--- src/rtl/pn_pkg.sv ---
// Shared types and constants for the physical-neuron controller.
package pn_pkg;

    typedef enum logic [2:0] {
        ST_IDLE   = 3'd0,
        ST_CONFIG = 3'd1,
        ST_READY  = 3'd2,
        ST_RUN    = 3'd3,
        ST_DRAIN  = 3'd4,
        ST_KILL   = 3'd5
    } state_t;

    localparam int unsigned CFG_W     = 32;
    localparam int unsigned VTH_LSB   = 24;
    localparam int unsigned VLEAK_LSB = 16;
    localparam int unsigned REFR_LSB  = 8;
    localparam int unsigned AXON_LSB  = 0;

    // Interval reported for the first dispatch after start (truncated to TS_W)
    localparam logic [31:0] ALL_ONES = 32'hFFFF_FFFF;

    // Assemble a neuron constant word from its four byte fields
    function automatic logic [CFG_W-1:0] pack_cfg(
        input logic [7:0] v_th,
        input logic [7:0] v_leak,
        input logic [7:0] refr_time,
        input logic [7:0] axon_delay
    );
        return (CFG_W'(v_th)       << VTH_LSB)   |
               (CFG_W'(v_leak)     << VLEAK_LSB) |
               (CFG_W'(refr_time)  << REFR_LSB)  |
               (CFG_W'(axon_delay) << AXON_LSB);
    endfunction

endpackage

--- src/rtl/pn_controller_if.sv ---
// Config, event and soma-side signal bundle of the neuron controller.
interface pn_controller_if #(
    parameter int unsigned TS_W = 16,
    parameter int unsigned WT_W = 16
);
    logic             cfg_valid;
    logic [31:0]      cfg_data;
    logic             cfg_ready;
    logic             start;
    logic             stop;
    logic             ev_valid;
    logic             ev_ready;
    logic [TS_W-1:0]  ev_time;
    logic [WT_W-1:0]  ev_weight;
    logic             soma_wait;
    logic [15:0]      soma_spike;
    logic             pn_en;
    logic             pn_kill;
    logic [31:0]      w_data;
    logic [WT_W-1:0]  weight;
    logic             busy;
    logic [15:0]      spike_cnt;

    modport slave (
        input  cfg_valid, cfg_data, start, stop, ev_valid, ev_time, ev_weight,
               soma_wait, soma_spike,
        output cfg_ready, ev_ready, pn_en, pn_kill, w_data, weight, busy, spike_cnt
    );

    modport master (
        output cfg_valid, cfg_data, start, stop, ev_valid, ev_time, ev_weight,
               soma_wait, soma_spike,
        input  cfg_ready, ev_ready, pn_en, pn_kill, w_data, weight, busy, spike_cnt
    );
endinterface

--- src/rtl/pn_event_fifo.sv ---
// Small synchronous FIFO buffering {timestamp, weight} synapse events.
module pn_event_fifo #(
    parameter int unsigned W     = 32,
    parameter int unsigned DEPTH = 4
) (
    input  logic                   clk,
    input  logic                   rst,
    input  logic                   push,
    input  logic                   pop,
    input  logic [W-1:0]           wdata,
    output logic [W-1:0]           rdata,
    output logic                   full,
    output logic                   empty,
    output logic [$clog2(DEPTH):0] level
);
    localparam int unsigned AW = $clog2(DEPTH);
    localparam int unsigned LW = AW + 1;

    logic [W-1:0]  mem_q [DEPTH];
    logic [AW-1:0] wr_ptr_q, wr_ptr_d;
    logic [AW-1:0] rd_ptr_q, rd_ptr_d;
    logic [LW-1:0] cnt_q, cnt_d;
    logic          do_push, do_pop;

    // Status decode, gated handshakes and next pointer/count values
    always_comb begin
        full     = (cnt_q == LW'(DEPTH));
        empty    = (cnt_q == '0);
        level    = cnt_q;
        rdata    = mem_q[rd_ptr_q];
        do_push  = push && !full;
        do_pop   = pop && !empty;
        wr_ptr_d = do_push ? wr_ptr_q + AW'(1) : wr_ptr_q;
        rd_ptr_d = do_pop  ? rd_ptr_q + AW'(1) : rd_ptr_q;
        cnt_d    = cnt_q;
        if (do_push && !do_pop) begin
            cnt_d = cnt_q + LW'(1);
        end else if (!do_push && do_pop) begin
            cnt_d = cnt_q - LW'(1);
        end
    end

    // Pointer and occupancy registers
    always_ff @(posedge clk or negedge rst) begin
        if (!rst) begin
            wr_ptr_q <= '0;
            rd_ptr_q <= '0;
            cnt_q    <= '0;
        end else begin
            wr_ptr_q <= wr_ptr_d;
            rd_ptr_q <= rd_ptr_d;
            cnt_q    <= cnt_d;
        end
    end

    // Storage array; contents are only meaningful below the level
    always_ff @(posedge clk) begin
        if (do_push) begin
            mem_q[wr_ptr_q] <= wdata;
        end
    end

endmodule

--- src/rtl/pn_controller.sv ---
// Sequences one soma: configuration load, event dispatch as intervals, kill and spike counting.
module pn_controller
    import pn_pkg::*;
#(
    parameter int unsigned FIFO_DEPTH = 4,
    parameter int unsigned TS_W       = 16,
    parameter int unsigned WT_W       = 16
) (
    input  logic           clk,
    input  logic           rst,
    pn_controller_if.slave bus
);
    localparam int unsigned EV_W  = TS_W + WT_W;
    localparam int unsigned LVL_W = $clog2(FIFO_DEPTH) + 1;
    localparam int unsigned CNT_W = 16;

    state_t            state_q, state_d;
    logic [CFG_W-1:0]  cfg_reg_q, cfg_reg_d;
    logic [TS_W-1:0]   last_ts_q, last_ts_d;
    logic              first_q, first_d;
    logic              pn_en_q, pn_en_d;
    logic              pn_kill_q, pn_kill_d;
    logic [31:0]       w_data_q, w_data_d;
    logic [WT_W-1:0]   weight_q, weight_d;
    logic              busy_q, busy_d;
    logic [CNT_W-1:0]  spike_cnt_q, spike_cnt_d;

    logic              cfg_ready_c, ev_ready_c, cfg_hs_c, ev_hs_c;
    logic              active_c, dispatch_c;
    logic [TS_W-1:0]   interval_c;
    logic [TS_W-1:0]   pop_ts_c;
    logic [WT_W-1:0]   pop_wt_c;
    logic [EV_W-1:0]   fifo_rdata;
    logic              fifo_full, fifo_empty;
    logic [LVL_W-1:0]  fifo_level;

    pn_event_fifo #(
        .W     (EV_W),
        .DEPTH (FIFO_DEPTH)
    ) u_fifo (
        .clk   (clk),
        .rst   (rst),
        .push  (ev_hs_c),
        .pop   (dispatch_c),
        .wdata ({bus.ev_time, bus.ev_weight}),
        .rdata (fifo_rdata),
        .full  (fifo_full),
        .empty (fifo_empty),
        .level (fifo_level)
    );

    assign pop_ts_c = fifo_rdata[EV_W-1 -: TS_W];
    assign pop_wt_c = fifo_rdata[WT_W-1:0];

    // Ready decode from state and FIFO occupancy; dispatch qualification
    always_comb begin
        cfg_ready_c = (state_q == ST_IDLE) || (state_q == ST_READY);
        ev_ready_c  = (state_q == ST_RUN) && !fifo_full;
        cfg_hs_c    = bus.cfg_valid && cfg_ready_c;
        ev_hs_c     = bus.ev_valid && ev_ready_c;
        active_c    = (state_q == ST_RUN) || (state_q == ST_DRAIN);
        dispatch_c  = active_c && !fifo_empty && !bus.soma_wait;
    end

    assign bus.cfg_ready = cfg_ready_c;
    assign bus.ev_ready  = ev_ready_c;
    assign bus.pn_en     = pn_en_q;
    assign bus.pn_kill   = pn_kill_q;
    assign bus.w_data    = w_data_q;
    assign bus.weight    = weight_q;
    assign bus.busy      = busy_q;
    assign bus.spike_cnt = spike_cnt_q;

    // State and datapath registers
    always_ff @(posedge clk or negedge rst) begin
        if (!rst) begin
            state_q     <= ST_IDLE;
            cfg_reg_q   <= '0;
            last_ts_q   <= '0;
            first_q     <= 1'b0;
            pn_en_q     <= 1'b0;
            pn_kill_q   <= 1'b0;
            w_data_q    <= '0;
            weight_q    <= '0;
            busy_q      <= 1'b0;
            spike_cnt_q <= '0;
        end else begin
            state_q     <= state_d;
            cfg_reg_q   <= cfg_reg_d;
            last_ts_q   <= last_ts_d;
            first_q     <= first_d;
            pn_en_q     <= pn_en_d;
            pn_kill_q   <= pn_kill_d;
            w_data_q    <= w_data_d;
            weight_q    <= weight_d;
            busy_q      <= busy_d;
            spike_cnt_q <= spike_cnt_d;
        end
    end

    // Next-state logic; stop takes priority over start, start over a new config
    always_comb begin
        state_d = state_q;
        case (state_q)
            ST_IDLE: begin
                if (cfg_hs_c) state_d = ST_CONFIG;
            end
            ST_CONFIG: begin
                state_d = ST_READY;
            end
            ST_READY: begin
                if (bus.stop) begin
                    state_d = ST_KILL;
                end else if (bus.start) begin
                    state_d = ST_RUN;
                end else if (cfg_hs_c) begin
                    state_d = ST_CONFIG;
                end
            end
            ST_RUN: begin
                if (bus.stop) state_d = ST_DRAIN;
            end
            ST_DRAIN: begin
                if ((fifo_level == '0) && !bus.soma_wait) state_d = ST_KILL;
            end
            ST_KILL: begin
                state_d = ST_IDLE;
            end
            default: begin
                state_d = ST_IDLE;
            end
        endcase
    end

    // Registered outputs aligned with the state being entered
    always_comb begin
        cfg_reg_d   = cfg_reg_q;
        last_ts_d   = last_ts_q;
        first_d     = first_q;
        w_data_d    = w_data_q;
        weight_d    = '0;
        spike_cnt_d = spike_cnt_q;
        pn_en_d     = (state_d == ST_RUN) || (state_d == ST_DRAIN);
        pn_kill_d   = (state_d == ST_KILL);
        busy_d      = (state_d != ST_IDLE);
        interval_c  = first_q ? TS_W'(ALL_ONES) : TS_W'(pop_ts_c - last_ts_q);

        if (cfg_hs_c) begin
            cfg_reg_d = bus.cfg_data;
        end
        if (state_d == ST_CONFIG) begin
            w_data_d = cfg_reg_d;
        end

        if (dispatch_c) begin
            last_ts_d = pop_ts_c;
            first_d   = 1'b0;
            w_data_d  = 32'(interval_c);
            weight_d  = pop_wt_c;
        end

        if ((state_d == ST_RUN) && (state_q == ST_READY)) begin
            first_d     = 1'b1;
            spike_cnt_d = '0;
        end else if (active_c && (bus.soma_spike != '0) && (spike_cnt_q != '1)) begin
            spike_cnt_d = spike_cnt_q + CNT_W'(1);
        end
    end

endmodule
--- src/flat_wrapper.sv ---
// flat-port wrapper written by rule: the top's interface ports become plain ports
module pn_controller_flat import pn_pkg::*;
#(
    parameter int unsigned FIFO_DEPTH = 4,
    parameter int unsigned TS_W       = 16,
    parameter int unsigned WT_W       = 16
)
  (clk, rst, bus_cfg_valid, bus_cfg_data, bus_start, bus_stop, bus_ev_valid, bus_ev_time, bus_ev_weight, bus_soma_wait, bus_soma_spike, bus_cfg_ready, bus_ev_ready, bus_pn_en, bus_pn_kill, bus_w_data, bus_weight, bus_busy, bus_spike_cnt);
  pn_controller_if #(.TS_W(TS_W), .WT_W(WT_W)) bus_i ();
  input  logic clk;
  input  logic rst;
  input wire logic [$bits(bus_i.cfg_valid)-1:0] bus_cfg_valid;
  input wire logic [$bits(bus_i.cfg_data)-1:0] bus_cfg_data;
  input wire logic [$bits(bus_i.start)-1:0] bus_start;
  input wire logic [$bits(bus_i.stop)-1:0] bus_stop;
  input wire logic [$bits(bus_i.ev_valid)-1:0] bus_ev_valid;
  input wire logic [$bits(bus_i.ev_time)-1:0] bus_ev_time;
  input wire logic [$bits(bus_i.ev_weight)-1:0] bus_ev_weight;
  input wire logic [$bits(bus_i.soma_wait)-1:0] bus_soma_wait;
  input wire logic [$bits(bus_i.soma_spike)-1:0] bus_soma_spike;
  output wire logic [$bits(bus_i.cfg_ready)-1:0] bus_cfg_ready;
  output wire logic [$bits(bus_i.ev_ready)-1:0] bus_ev_ready;
  output wire logic [$bits(bus_i.pn_en)-1:0] bus_pn_en;
  output wire logic [$bits(bus_i.pn_kill)-1:0] bus_pn_kill;
  output wire logic [$bits(bus_i.w_data)-1:0] bus_w_data;
  output wire logic [$bits(bus_i.weight)-1:0] bus_weight;
  output wire logic [$bits(bus_i.busy)-1:0] bus_busy;
  output wire logic [$bits(bus_i.spike_cnt)-1:0] bus_spike_cnt;
  assign bus_i.cfg_valid = bus_cfg_valid;
  assign bus_i.cfg_data = bus_cfg_data;
  assign bus_i.start = bus_start;
  assign bus_i.stop = bus_stop;
  assign bus_i.ev_valid = bus_ev_valid;
  assign bus_i.ev_time = bus_ev_time;
  assign bus_i.ev_weight = bus_ev_weight;
  assign bus_i.soma_wait = bus_soma_wait;
  assign bus_i.soma_spike = bus_soma_spike;
  assign bus_cfg_ready = bus_i.cfg_ready;
  assign bus_ev_ready = bus_i.ev_ready;
  assign bus_pn_en = bus_i.pn_en;
  assign bus_pn_kill = bus_i.pn_kill;
  assign bus_w_data = bus_i.w_data;
  assign bus_weight = bus_i.weight;
  assign bus_busy = bus_i.busy;
  assign bus_spike_cnt = bus_i.spike_cnt;
  pn_controller #(.FIFO_DEPTH(FIFO_DEPTH), .TS_W(TS_W), .WT_W(WT_W)) u_core (.clk(clk), .rst(rst), .bus(bus_i));
endmodule
--- config.mk ---
export PLATFORM = asap7
export DESIGN_NAME = pn_controller_flat
export DESIGN_NICKNAME = d
export VERILOG_FILES = /design/src/rtl/pn_pkg.sv /design/src/rtl/pn_controller_if.sv /design/src/rtl/pn_event_fifo.sv /design/src/rtl/pn_controller.sv /design/src/flat_wrapper.sv
export SDC_FILE = /design/constraint.sdc
export NUM_CORES = 1
export LEC_CHECK = 0
export BUFFER_PORTS_ARGS = -buffer_cell BUFx2_ASAP7_75t_R
export CORE_MARGIN = 3
export CORE_UTILIZATION = 30
export CORNER = BC
export CTS_BUF_LIST = BUFx4_ASAP7_75t_R BUFx8_ASAP7_75t_R
export CTS_CLUSTER_DIAMETER = 30
export DETAILED_ROUTE_END_ITERATION = 10
export GPL_ROUTABILITY_DRIVEN = 0
export PLACE_DENSITY = 0.54
export SETUP_SLACK_MARGIN = 2.0
export SYNTH_ARGS = -nofsm -noshare
export SYNTH_HDL_FRONTEND = slang
export SYNTH_SLANG_ARGS = --single-unit
--- constraint.sdc ---
# times in ps, capacitances in fF
create_clock -name clk -period 825 [get_ports clk]
set_input_delay 123.75 -clock clk [delete_from_list [all_inputs] [get_ports clk]]
set_output_delay 123.75 -clock clk [all_outputs]
set_load 1 [all_outputs]
# Word level (Yosys, flattened, before mapping)
# Memory sizes are Yosys's and may differ from the RTL's.
# Cells that the tools add are included.
# word_totals
regBits	126
ram_bits	128
out_inout_bits	69
elab_cells	78
memories	1
# mem_list
memory	words	width	read_ports	rd_ports_with_merged_regs	wr	line_no	rtl
u_core.u_fifo.mem_q	4	32	1	0	1	pn_event_fifo.sv:19	logic [W-1:0] mem_q [DEPTH];
# op_classes
add_sub_neg	6
eq_ne	10
muxes	19
reduce_logical	29
# op_table
cell	n
$mux 32	3
$mux 16	4
$mux 3	7
$add 16x1->16 const B	1
$ne 16x16->1 const B	1
$reduce_bool 16->1	1
$sub 16x16->16	1
$pmux 3 s5	1
$logic_and 1x1->1	13
$eq 3x3->1 const B	4
$eq 3x2->1 const B	3
$reduce_bool 2->1	4
$eq 3x1->1 const B	2
$logic_not 3->1	2
$logic_not 1->1	5
$add 2x1->2 const B	2
$mux 1	4
$add 3x1->3 const B	1
$logic_or 1x1->1	3
$reduce_bool 3->1	1
$sub 3x1->3 const B	1

# Longest topological paths before layout
# Gate-level depths: netlist (run 1).
# logic_depth
ltp_word	10
depth_mapped	14
mapped_depth_nobuf	12

# By module
# From an unflattened synthesis (run 1), not the netlist that was laid out.
# hier_totals
cells_unflattened	1364
area_unflattened_um2	184.364
# modules_own_cells
mod	instances	cells_per_inst	area_each_um2	seq_area_each_um2
pn_event_fifo	1	754	93.910	39.978
pn_controller	1	610	90.454	45.111

# Worst setup path after synthesis (run 1)
# No wires, ideal clock.
# synth_path
path_type	register to register
start	register u_core.u_fifo.rd_ptr_q[0]
end	register u_core.w_data_q[12] (netlist: u_core.bus.w_data[12])
setup_ps	14.7
arrival_ps	299.0
required_time_ps	810.3
path_slack_ps	511.3
path_stages_with_launch	14
path_buffers	1
period_less_slack_ps	313.7
path_cell_list	DFFASRHQNx1 -> INVx2 -> OA211x2 -> AO21x1 -> BUFx2 -> FAx1 -> INVx1 -> MAJx2 -> AO21x1 -> AND2x2 -> AO21x1 -> AO21x1 -> XOR2x2 -> OA21x2
# synth_via
elab_chain_len	4
# synth_lines
element	line_no	rtl
from (decl)	pn_event_fifo.sv:21	logic [AW-1:0] rd_ptr_q, rd_ptr_d;
from (signal assigned)	pn_event_fifo.sv:51	rd_ptr_q <= rd_ptr_d;
$mem_v2 4x32	-	
net u_core.fifo_rdata[17]	pn_controller.sv:33	logic [EV_W-1:0] fifo_rdata;
$sub 16x16->16	pn_controller.sv:146	interval_c = first_q ? TS_W'(ALL_ONES) : TS_W'(pop_ts_c - last_ts_q);
$mux 16	pn_controller.sv:146	
$mux 32	pn_controller.sv:155	if (dispatch_c) begin
to (signal assigned)	pn_controller.sv:94	w_data_q <= w_data_d;
to (decl)	pn_controller.sv:23	logic [31:0] w_data_q, w_data_d;
# The timed path passes the listed nets, and every way through them passes these cells.
# A chain may end at the register's enable or synchronous reset.

# Final worst setup path (run 1)
# layout_path
start	register u_core.u_fifo.rd_ptr_q[1]
end	register u_core.w_data_q[12] (netlist: u_core.bus.w_data[12])
# layout_via
elab_chain_len	4
# layout_lines
element	line_no
$mem_v2 4x32	-
$sub 16x16->16	pn_controller.sv:146
$mux 16	pn_controller.sv:146
$mux 32	pn_controller.sv:155
# No other way between the ends.

==> flow_summary.yaml, run 1 <==
placed_design:
  dpl.hpwl_um: 2660
  pre_cts_slack_ps: 396
  port_buffers: 155
  dp.cells: 1665
cells_and_area:
  diodes: 0
  layout_commonest_cell: "AO21x1"
  final_cells: 1722
  nNetsFinal: 1610
  final_layout_size_suffix_gt1_share_pct: 29.9
  area_growth_pct: 14.4
  register_area_um2: 85.1
  multi_input_area_um2: 78.8
  final_core_util_pct: 35.1
  num-fill-cells: 2789
  layout_common_cells: "AO21x1 (188), BUFx2 (154), INVx1 (139)"
clocking:
  cts.path.max_buffers: 3
  tritoncts: "built"
  cts_made_buffers: 31
  h-tree-depth: 1
  clock_latency_ps: 67
  clkTransAtPathRegs_ps: 12
  cts_setup_buffers: 0
  clkSinkCount: 254
  clockRootBuffer: "BUFx8"
  ctsResizeCount: 0
  cts_hold_buffers: 0
critical_path:
  crit_slowest_cell: "DFFASRHQNx1"
  crit_buf_inv: 2
  worst-path-max-fanout: 41
  timing.rr.end: "u_core.bus.w_data[12]$_DFFE_PN0P_"
  crit_arrival_ps: 480
  crit_required_ps: 875
  r2r_setup_slack_ps: 395
  setup.worst_path.class: "flop to flop"
  reg2regPathDepth: 13
  worstReg2RegStart: "u_core.u_fifo.rd_ptr_q[1]$_DFFE_PN0P_"
  crit_path_cell_trace: "BUFx3 -> NAND2x1 -> OA211x2 -> AO21x1 -> FAx1 -> INVx1 -> MAJx2 -> AO21x1 -> AND2x2 -> AO21x1 -> AO21x1 -> XOR2x2 -> OA21x2"
  end_kind: "flop"
  cpMostUsedCell: "AO21x1"
  slowest_delay_ps: 108
  critPathLaunchType: "flop"
  cp_top_family: "compound AO/OA/AOI/OAI gates"
detailed_routing:
  drt_iter0_drc: 231
  wl_um: 3920
  avgViaCountPerCell: 6.71
  firstDrtPassIters: 4
  route.m4.wl_um: 371
  drc_errors: 0
  antenna_left: 0
  dr_wl_m3_um: 1620
  wl_per_cell_um: 2.28
  vias: 11557
  wl_m2_um: 1690
timing:
  relSlewSlack_pct: 21.8
  slew_violations: 0
  worst_slack_ps: 395
  finalHoldViolCount: 0
  finalCritPeriodShare_pct: 52.1
  rsz0062_at_grt: "no"
  setup_viol: 0
  worst_pin_slew_ps: 250
  worst_clock_skew_ps: 5.73
  fin_crit_ps: 430
  fmax_mhz: 2320
  tns_ps: 0
synthesis:
  seq_area_frac_synth_pct: 48.4
  async_reset_ff_share_pct: 49.6
  ys_ff_latch: 254
  synthCells: 1278
  ys.flop_type: "DFFHQNx1"
  synth_cell_type_count: 43
  syn_area_um2: 176
  avgSynthCellArea_um2: 0.138
  yosys_warnings: 1
run:
  drv_cap: 0
floorplan:
  dieArea_um2: 912
  ios: 156
  dieHeight_um: 30.2
  rows: 88
  initial_utilization_pct: 30.7
  design.core.area_um2: 574
  die_x_um: 30.2
pwr:
  power_density_nw_per_um2: 14200
  leakage_nw: 108
  finalPower_mw: 2.85
  ir_worst_vdd_mv: 3.08
global_routing:
  grt_util_all_layers_pct: 5.03
  overflow: 0
  grt_pass1_wl_um: 5900
  grt_max_degree: 70
  grt_pass1_vias: 10416
hold_path:
  min_from: "u_core.bus.w_data[0]$_DFFE_PN0P_"
  min_path_cells: 1
  worstHoldPathType: "flop to flop"
  holdPathEnd: "u_core.bus.w_data[0]$_DFFE_PN0P_"
status:
  outcome: "finished, final reports clean"
-- flip-flops by register name, indices dropped and copies added (netlist names) --
signal                  flops
u_core.u_fifo.wr_ptr_q      2
u_core.bus.busy             1
u_core.u_fifo.rd_ptr_q      2
u_core.bus.pn_kill          1
u_core.u_fifo.level         3
u_core.bus.spike_cnt       16
u_core.last_ts_q           16
u_core.bus.weight          16
u_core.bus.w_data          32
u_core.bus.pn_en            1
u_core.u_fifo.mem_q       128
u_core.first_q              1
u_core.cfg_reg_q           32
u_core.state_q              3
-- power by group --
group,switching [mW],leakage [nW],internal [mW]
Sequential,0.169,32.9,0.841
Combinational,0.629,68.1,0.783
Clock,0.172,7.31,0.257
-- worst reg2reg max path, stage delays in order (launching register included) --
cell and delay, ps:
DFFASRHQNx1 108, BUFx3 57, NAND2x1 18, OA211x2 27, AO21x1 26, FAx1 27, INVx1 12, MAJx2 24
AO21x1 18, AND2x2 16, AO21x1 23, AO21x1 21, XOR2x2 24, OA21x2 14
-- final cells by class --
| class | instances | area share, % |
|---|---|---|
| tie cells | 126 | 2.74 |
| inverters | 141 | 3.08 |
| well taps | 176 | 2.55 |
| multi-input cells | 807 | 39.2 |
| flip-flops and latches | 254 | 42.3 |
| clock buffers | 53 | 4.14 |
| repair buffers | 161 | 5.88 |
| clock inverters | 4 | 0.159 |
-- worst max-delay path by stage --
stage / startpoint / endpoint / slack [ps] / cells after the start
3_3_place_gp: u_core.u_fifo.rd_ptr_q[1]$_DFFE_PN0P_ / u_core.bus.w_data[12]$_DFFE_PN0P_ / 393 / 13
2_1_floorplan: u_core.u_fifo.rd_ptr_q[0]$_DFFE_PN0P_ / u_core.bus.w_data[12]$_DFFE_PN0P_ / 511 / 13
6_report: u_core.u_fifo.rd_ptr_q[1]$_DFFE_PN0P_ / u_core.bus.w_data[12]$_DFFE_PN0P_ / 395 / 13
3_5_place_dp: u_core.u_fifo.rd_ptr_q[1]$_DFFE_PN0P_ / u_core.bus.w_data[12]$_DFFE_PN0P_ / 396 / 13
4_1_cts: u_core.u_fifo.rd_ptr_q[1]$_DFFE_PN0P_ / u_core.bus.w_data[12]$_DFFE_PN0P_ / 393 / 13
5_1_grt: u_core.u_fifo.rd_ptr_q[1]$_DFFE_PN0P_ / u_core.bus.w_data[12]$_DFFE_PN0P_ / 379 / 13
-- kinds of logic after synthesis --
family	synth area share, %
AO/OA/AOI/OAI	21.2
XOR/XNOR	3.04
adder cells (fa/ha/maj)	0.713
buffers and inverters	6.83
flip-flops	48.4
other	0.0249
AND/OR/NAND/NOR	19.8
-- synth_stat cells, types with 3 or more instances --
| library cell | number | area share (%) |
|---|---|---|
| OR2x2 | 24 | 1.2 |
| BUFx6f | 4 | 0.33 |
| INVx1 | 139 | 3.5 |
| MAJx2 | 8 | 0.60 |
| DFFHQNx1 | 128 | 21 |
| XNOR2x2 | 16 | 1.5 |
| OR3x1 | 30 | 1.5 |
| AO32x1 | 6 | 0.40 |
| AO21x1 | 188 | 9.4 |
| AO21x2 | 4 | 0.23 |
| NOR2x1 | 136 | 6.8 |
| XNOR2x1 | 3 | 0.30 |
| DFFASRHQNx1 | 126 | 27 |
| AOI21x1 | 3 | 0.20 |
| AO221x1 | 4 | 0.33 |
| OAI21x1 | 19 | 1.3 |
| OA211x2 | 59 | 3.9 |
| NAND2x1 | 119 | 5.9 |
| OR5x1 | 5 | 0.33 |
| AND2x2 | 28 | 1.4 |
| AND3x1 | 42 | 2.1 |
| XOR2x2 | 13 | 1.2 |
| OA21x2 | 80 | 4.6 |
| BUFx2 | 70 | 2.9 |
| OR4x1 | 3 | 0.17 |
-- routing by layer --
| layer | vias to the layer above | global-route usage (%) | share of wire (%) |
|---|---|---|---|
| M7 | - | 0 | 0 |
| M6 | 0 | 0 | 0 |
| M5 | 0 | 1.82 | 5.9 |
| M4 | 139 | 2.03 | 9.5 |
| M3 | 507 | 8.73 | 41 |
| M2 | 6346 | 12.2 | 43 |
| M1 | 4565 | - | - |
-- through the flow --
step	hold slack, ps	area (um^2)
after floorplan	36.9	181
after global placement	37.9	193
after detailed placement	38.3	193
after CTS	38.6	201
after global routing	39.2	201
final	38.6	201
Note: power is estimated with default switching activity, not from simulation.
==> run 2, diff against run 1 <==
--- a/config.mk
+++ b/config.mk
@@ -5,6 +5,7 @@
 export SDC_FILE = /design/constraint.sdc
 export NUM_CORES = 1
 export LEC_CHECK = 0
+export ABC_AREA = 1
 export BUFFER_PORTS_ARGS = -buffer_cell BUFx2_ASAP7_75t_R
 export CORE_MARGIN = 3
 export CORE_UTILIZATION = 30
@@ -13,7 +14,7 @@
 export CTS_CLUSTER_DIAMETER = 30
 export DETAILED_ROUTE_END_ITERATION = 10
 export GPL_ROUTABILITY_DRIVEN = 0
-export PLACE_DENSITY = 0.54
+export PLACE_DENSITY = 0.55
 export SETUP_SLACK_MARGIN = 2.0
 export SYNTH_ARGS = -nofsm -noshare
 export SYNTH_HDL_FRONTEND = slang
==> constraint.sdc (replaced) <==
# times in ps, capacitances in fF
create_clock -name clk -period 391 [get_ports clk]
set_input_delay 58.65 -clock clk [delete_from_list [all_inputs] [get_ports clk]]
set_output_delay 58.65 -clock clk [all_outputs]
set_load 1 [all_outputs]
==> run 2 against run 1 <==
Against the previous run:
- combinational power rose by 140%
- register-to-register slack got worse by 330 ps
- synthesized area rose by 14%
- cell area rose by 13%
- setup slack got worse by 330 ps
- clock-buffer cell count fell by 3
- core utilization fell by 0.25 points
==> flow_summary.yaml, run 2 <==
status:
  outcome: "finished, final reports clean"
floorplan:
  design.core.area_um2: 654
  ios: 156
  dieHeight_um: 31.8
  initial_utilization_pct: 30.6
  die_x_um: 31.8
  dieArea_um2: 1010
  rows: 94
placed_design:
  placed_area_um2: 219
  dpl.hpwl_um: 3290
  port_buffers: 155
timing:
  fmax_mhz: 3070
  whs_ps: 9.38
  worst_clock_skew_ps: 5.29
  relSlewSlack_pct: 43.5
  rsz0062_at_grt: "no"
  finalHoldViolCount: 0
  tns_ps: 0
  finalCritPeriodShare_pct: 83.2
  slew_violations: 0
  worst_pin_slew_ps: 181
  setup_viol: 0
  fin_crit_ps: 325
global_routing:
  grt_util_all_layers_pct: 5.30
  grt_pass1_vias: 12194
  grt_max_degree: 62
  overflow: 0
  grt_pass1_wl_um: 6870
critical_path:
  cpMostUsedCell: "NAND2x1"
  r2r_setup_slack_ps: 66
  crit_path_cell_trace: "BUFx6f -> NAND2x1 -> INVx1 -> NOR2x1 -> OAI21x1 -> NAND2x1 -> NOR2x1 -> NAND2x1 -> NOR2x1 -> NAND2x1 -> NAND2x1 -> OAI21x1 -> OAI21x1 -> NAND2x1"
  crit_slowest_cell: "DFFASRHQNx1"
  crit_buf_inv: 2
  crit_required_ps: 439
  crit_arrival_ps: 374
  critPathLaunchType: "flop"
  worstReg2RegStart: "u_core.u_fifo.rd_ptr_q[1]$_DFFE_PN0P_"
  end_kind: "flop"
  setup.worst_path.class: "flop to flop"
  slowest_delay_ps: 59
  timing.rr.end: "u_core.bus.w_data[14]$_DFFE_PN0P_"
  reg2regPathDepth: 14
  worst-path-max-fanout: 51
  cp_top_family: "simple AND/OR/NAND/NOR gates"
hold_path:
  min_from: "bus_cfg_data[29]"
  worstHoldPathType: "input pin to flop"
  min_path_cells: 2
  holdPathEnd: "u_core.cfg_reg_q[29]$_DFF_PN0_"
pwr:
  leakage_nw: 120
  power_density_nw_per_um2: 27400
  seqPwrFrac_pct: 31.4
  p_switching_mw: 2.59
  intPower_mw: 3.64
  power_frac_comb_pct: 53.6
  clock_power_share_pct: 15.0
  finalPower_mw: 6.23
  ir_worst_vdd_mv: 9.84
  swShare_pct: 41.6
synthesis:
  yosys_warnings: 1
  synth-simple-area-share_pct: 20.9
  synth_common_cells: "INVx1 (267), NOR2x1 (213), NAND2x1 (178)"
  synth_comb_area_leader: "compound AO/OA/AOI/OAI gates"
  synth_top_area_cell: "DFFASRHQNx1"
  syn_area_um2: 200
  seq_area_frac_synth_pct: 42.6
  ys_ff_latch: 254
  synth_cell_type_count: 41
  synth_top_area_share_pct: 23.9
  synthAdderAreaFrac_pct: 0.102
  async_reset_ff_share_pct: 49.6
  ys.flop_type: "DFFHQNx1"
  netlist_top_cells_area: "DFFASRHQNx1 (24%), DFFHQNx1 (19%), NOR2x1 (9.3%)"
  synthCells: 1569
  avgSynthCellArea_um2: 0.127
  yosys.area_share.xor_xnor_pct: 1.29
  synth_compound_area_share_pct: 25.3
  synth_most_common_cell: "INVx1"
detailed_routing:
  firstDrtPassIters: 4
  wl_per_cell_um: 2.17
  vias: 13269
  wl_m2_um: 1940
  drc_errors: 0
  wl_um: 4530
  avgViaCountPerCell: 6.36
  antenna_left: 0
  route.m4.wl_um: 406
  dr_wl_m3_um: 1960
  drt_iter0_drc: 150
clocking:
  cts.path.max_buffers: 3
  clockRootBuffer: "BUFx8"
  clkTransAtPathRegs_ps: 11
  cts_made_buffers: 34
  clock_latency_ps: 64
  ctsResizeCount: 0
  h-tree-depth: 2
  cts_setup_buffers: 0
  tritoncts: "built"
  cts_hold_buffers: 0
  clkSinkCount: 254
cells_and_area:
  largest_register_ffs: 128
  fin_area_um2: 228
  final_core_util_pct: 34.8
  largest-register: "u_core.u_fifo.mem_q"
  layout_common_cells: "INVx1 (268), NOR2x1 (212), NAND2x1 (178)"
  final_layout_size_suffix_gt1_share_pct: 23.3
  nNetsFinal: 1914
  area_growth_pct: 13.9
  register_area_um2: 85.1
  layout_commonest_cell: "INVx1"
  diodes: 0
  num-fill-cells: 3237
  multi_input_area_um2: 95.4
run:
  drv_cap: 0
==> run 2: cell types whose count changed in the layout (fill, tap and decap cells not counted), sizes merged, moves of 28 or more <==
cell and change:
OAI21 +90, OA211 -58, OR3 -28, NAND2 +63
INV +136, AOI21 +48, OA21 +69, AO21 -40
NOR2 +81
==> run 2: metrics by stage <==
stage	setup slack, ps	std cells
2_1_floorplan	117	1694
3_3_place_gp	78.0	2026
3_5_place_dp	78.6	2026
4_1_cts	74.8	2086
5_1_grt	50.2	2086
6_report	65.7	2086
==> run 2: final cells by class <==
type | instances | area share (%)
multi-input combinational | 962 | 41.9
sequential | 254 | 37.4
timing repair buffer | 176 | 5.96
inverter | 272 | 5.30
clock buffer | 50 | 3.59
tap | 236 | 3.02
tie | 126 | 2.42
clock inverter | 10 | 0.442
==> run 2: cells by family (layout without fill, tap and decap cells) <==
family,count (synthesis),after routing
and+or+nand+nor,458,458
adders and majority gates,1,1
other,1,126
DFF,254,254
xor gates and xnor gates,16,16
AOI/OAI and AO/OA,487,487
buffers and inverters,352,508
==> run 2: worst max path at each step <==
| stage | start | endpoint | slack [ps] | depth (start not counted) |
|---|---|---|---|---|
| floorplan | u_core.u_fifo.rd_ptr_q[1]$_DFFE_PN0P_ | u_core.bus.w_data[14]$_DFFE_PN0P_ | 117 | 15 |
| global placement | u_core.u_fifo.rd_ptr_q[1]$_DFFE_PN0P_ | u_core.bus.w_data[14]$_DFFE_PN0P_ | 78 | 14 |
| detailed placement | u_core.u_fifo.rd_ptr_q[1]$_DFFE_PN0P_ | u_core.bus.w_data[14]$_DFFE_PN0P_ | 79 | 13 |
| CTS | u_core.u_fifo.rd_ptr_q[1]$_DFFE_PN0P_ | u_core.bus.w_data[14]$_DFFE_PN0P_ | 75 | 13 |
| global route | u_core.u_fifo.rd_ptr_q[1]$_DFFE_PN0P_ | u_core.bus.w_data[14]$_DFFE_PN0P_ | 50 | 14 |
| finish | u_core.u_fifo.rd_ptr_q[1]$_DFFE_PN0P_ | u_core.bus.w_data[14]$_DFFE_PN0P_ | 66 | 14 |
==> run 2: power groups by stage <==
stage                     Combinational (mW)  Sequential (mW)  Clock (mW)
final                                   3.34             1.96       0.933
after CTS                               3.37             1.96       0.951
after detailed placement                3.36             1.99           0
after global routing                    3.53             1.98       0.984
after global placement                  3.34             1.98           0
after floorplan                         3.00             1.95           0
==> run 2: metal layers <==
metal  vias up  global-route usage [%]
M6           0                       0
M3         506                    9.70
M2        7308                    12.6
M1        5325                       -
M5           2                    1.76
M7           -                       0
M4         128                    2.01
==> run 3, diff against run 2 <==
==> constraint.sdc (replaced) <==
# times in ps, capacitances in fF
create_clock -name clk -period 270 [get_ports clk]
set_input_delay 40.5 -clock clk [delete_from_list [all_inputs] [get_ports clk]]
set_output_delay 40.5 -clock clk [all_outputs]
set_load 1 [all_outputs]
==> run 3 against run 2 <==
Against the previous run:
- the flow now finishes with violations (negative setup slack)
- first-iteration DRC count up 15%
- power up 60%
- via count up 5.5%
- clock power up 44%
- sequential power up 45%
- die area unchanged
- largest power group unchanged
- register-to-register slack worse by 67 ps
- cell area up 7.9%
==> flow_summary.yaml, run 3 (synthesized netlist as in run 2, its figures left out) <==
pwr:
  finalPower_mw: 9.94
  ir_worst_vdd_mv: 9.45
  swShare_pct: 39.8
  power_frac_comb_pct: 57.8
  power_density_nw_per_um2: 40500
  intPower_mw: 5.98
  seqPwrFrac_pct: 28.6
  p_switching_mw: 3.96
  clock_power_share_pct: 13.5
  leakage_nw: 136
critical_path:
  crit_arrival_ps: 318
  r2r_setup_slack_ps: -1
  crit_slowest_cell: "DFFASRHQNx1"
  worstReg2RegStart: "u_core.u_fifo.rd_ptr_q[1]$_DFFE_PN0P_"
  crit_required_ps: 317
  critPathLaunchType: "flop"
  reg2regPathDepth: 14
  end_kind: "flop"
  worst-path-max-fanout: 12
  critPathLaunch: "u_core.u_fifo.rd_ptr_q[1]$_DFFE_PN0P_"
  crit_path_cell_trace: "BUFx3 -> BUFx12f -> BUFx12f -> OAI21x1 -> NOR2x2 -> OAI21x1 -> AOI22x1 -> NAND2x1 -> NOR2x1 -> NAND2x1 -> NAND2x1 -> OAI21x1 -> OAI21x1 -> NAND2x1"
  timing.rr.end: "u_core.bus.w_data[14]$_DFFE_PN0P_"
  slowest_delay_ps: 45
  setup.worst_path.class: "flop to flop"
  cp_top_family: "simple AND/OR/NAND/NOR gates"
  crit_buf_inv: 3
  path_depth: 14
hold_path:
  holdPathEnd: "u_core.state_q[0]$_DFF_PN0_"
  min_path_cells: 3
  worstHoldPathType: "input pin to flop"
  min_from: "bus_soma_wait"
clocking:
  h-tree-depth: 2
  clock_latency_ps: 62
  cts_made_buffers: 34
  tritoncts: "built"
  clockRootBuffer: "BUFx8"
  clkTransAtPathRegs_ps: 11
  cts.path.max_buffers: 3
  clkSinkCount: 254
cells_and_area:
  layout_common_cells: "INVx1 (263), BUFx2 (211), NOR2x1 (199)"
  num-fill-cells: 3288
  final_layout_size_suffix_gt1_share_pct: 30.8
  final_cells: 2259
  area_growth_pct: 22.9
  layout_commonest_cell: "INVx1"
  diodes: 0
  largest-register: "u_core.u_fifo.mem_q"
  largest_register_ffs: 128
  nNetsFinal: 2086
run:
  drv_cap: 0
timing:
  worst_pin_slew_ps: 128
  worst_clock_skew_ps: 4.37
  finalCritPeriodShare_pct: 100
  relSlewSlack_pct: 60.1
  fmax_mhz: 3690
  fin_crit_ps: 271
  slew_violations: 0
  worst_slack_ps: -1.20
  tns_ps: -2.27
  setup_viol: 2
  finalHoldViolCount: 0
  whs_ps: 5.45
  rsz0062_at_grt: "yes"
global_routing:
  grt_pass1_wl_um: 7080
  grt_max_degree: 62
  grt_util_all_layers_pct: 5.44
  grt_pass1_vias: 12877
  overflow: 0
placed_design:
  dpl.hpwl_um: 3430
  port_buffers: 155
  dp.cells: 2106
  pre_cts_slack_ps: -4.03
detailed_routing:
  drc_errors: 0
  wl_um: 4630
  firstDrtPassIters: 4
  drt_iter0_drc: 172
  vias: 14001
  wl_per_cell_um: 2.05
  dr.max_layer_used: "M5"
  antenna_left: 0
  wl_m2_um: 2000
  route.m4.wl_um: 372
  dr_wl_m3_um: 2050
  avgViaCountPerCell: 6.20
floorplan:
  design.core.area_um2: 654
  ios: 156
  dieHeight_um: 31.8
  dieArea_um2: 1010
  die_x_um: 31.8
  initial_utilization_pct: 30.6
  rows: 94
status:
  violations: "negative setup slack"
  outcome: "finished, violations left"
-- run 3: routing by layer --
layer  up-vias  GRT usage, %
M1        5671             -
M2        7703          13.2
M3         514          10.2
M4         113          1.61
M5           0          1.66
M6           0             0
M7           -             0
-- run 3: per-stage QoR --
| stage | cell area, um^2 | util [%] |
|---|---|---|
| after detailed placement | 227 | 34.7 |
| after floorplan | 205 | - |
| final | 246 | 37.6 |
| after global placement | 227 | 34.7 |
| after global routing | 246 | 37.6 |
| after CTS | 244 | 37.3 |
-- run 3: power by group through the flow --
stage | clock (mW) | sequential (mW) | combinational [mW]
5_1_grt | 1.41 | 2.88 | 6.05
6_report | 1.34 | 2.85 | 5.75
2_1_floorplan | 0 | 2.83 | 4.34
4_1_cts | 1.37 | 2.85 | 5.71
3_3_place_gp | 0 | 2.88 | 5.38
3_5_place_dp | 0 | 2.88 | 5.41
-- run 3: how the worst max path moves through the flow --
stage	slack, ps	endpoint
after floorplan	-2	u_core.bus.w_data[14]$_DFFE_PN0P_
after global placement	-2	u_core.bus.w_data[9]$_DFFE_PN0P_
after detailed placement	-4	u_core.bus.w_data[15]$_DFFE_PN0P_
after CTS	-0.5	u_core.bus.w_data[12]$_DFFE_PN0P_
after global routing	-13	u_core.bus.w_data[8]$_DFFE_PN0P_
final	-1	u_core.bus.w_data[14]$_DFFE_PN0P_
-- run 3: tightest hold or removal path, cell delays in order --
cell and delay (ps):
BUFx2 12, OR4x1 15, NAND3x2 9
-- run 3: what timing repair did --
| item | in CTS | in global routing |
|---|---|---|
| endpoints found under the setup margin | 10 | 21 |
| hold endpoints to repair | 95 | 0 |
| pin swaps | 44 | 28 |
| resized for setup | 42 | 6 |
| hold buffers | 57 | 0 |
| setup buffers | 19 | 14 |
| cloned | 2 | 0 |
-- run 3: cell type report --
type	count	area [um^2]	area share (%)
multi-input combinational	962	96.3	39.2
sequential	254	85.1	34.6
timing repair buffer	348	30.7	12.5
inverter	272	12.2	4.96
clock buffer	54	8.50	3.46
tap	236	6.88	2.80
tie	126	5.51	2.24
clock inverter	7	0.481	0.196
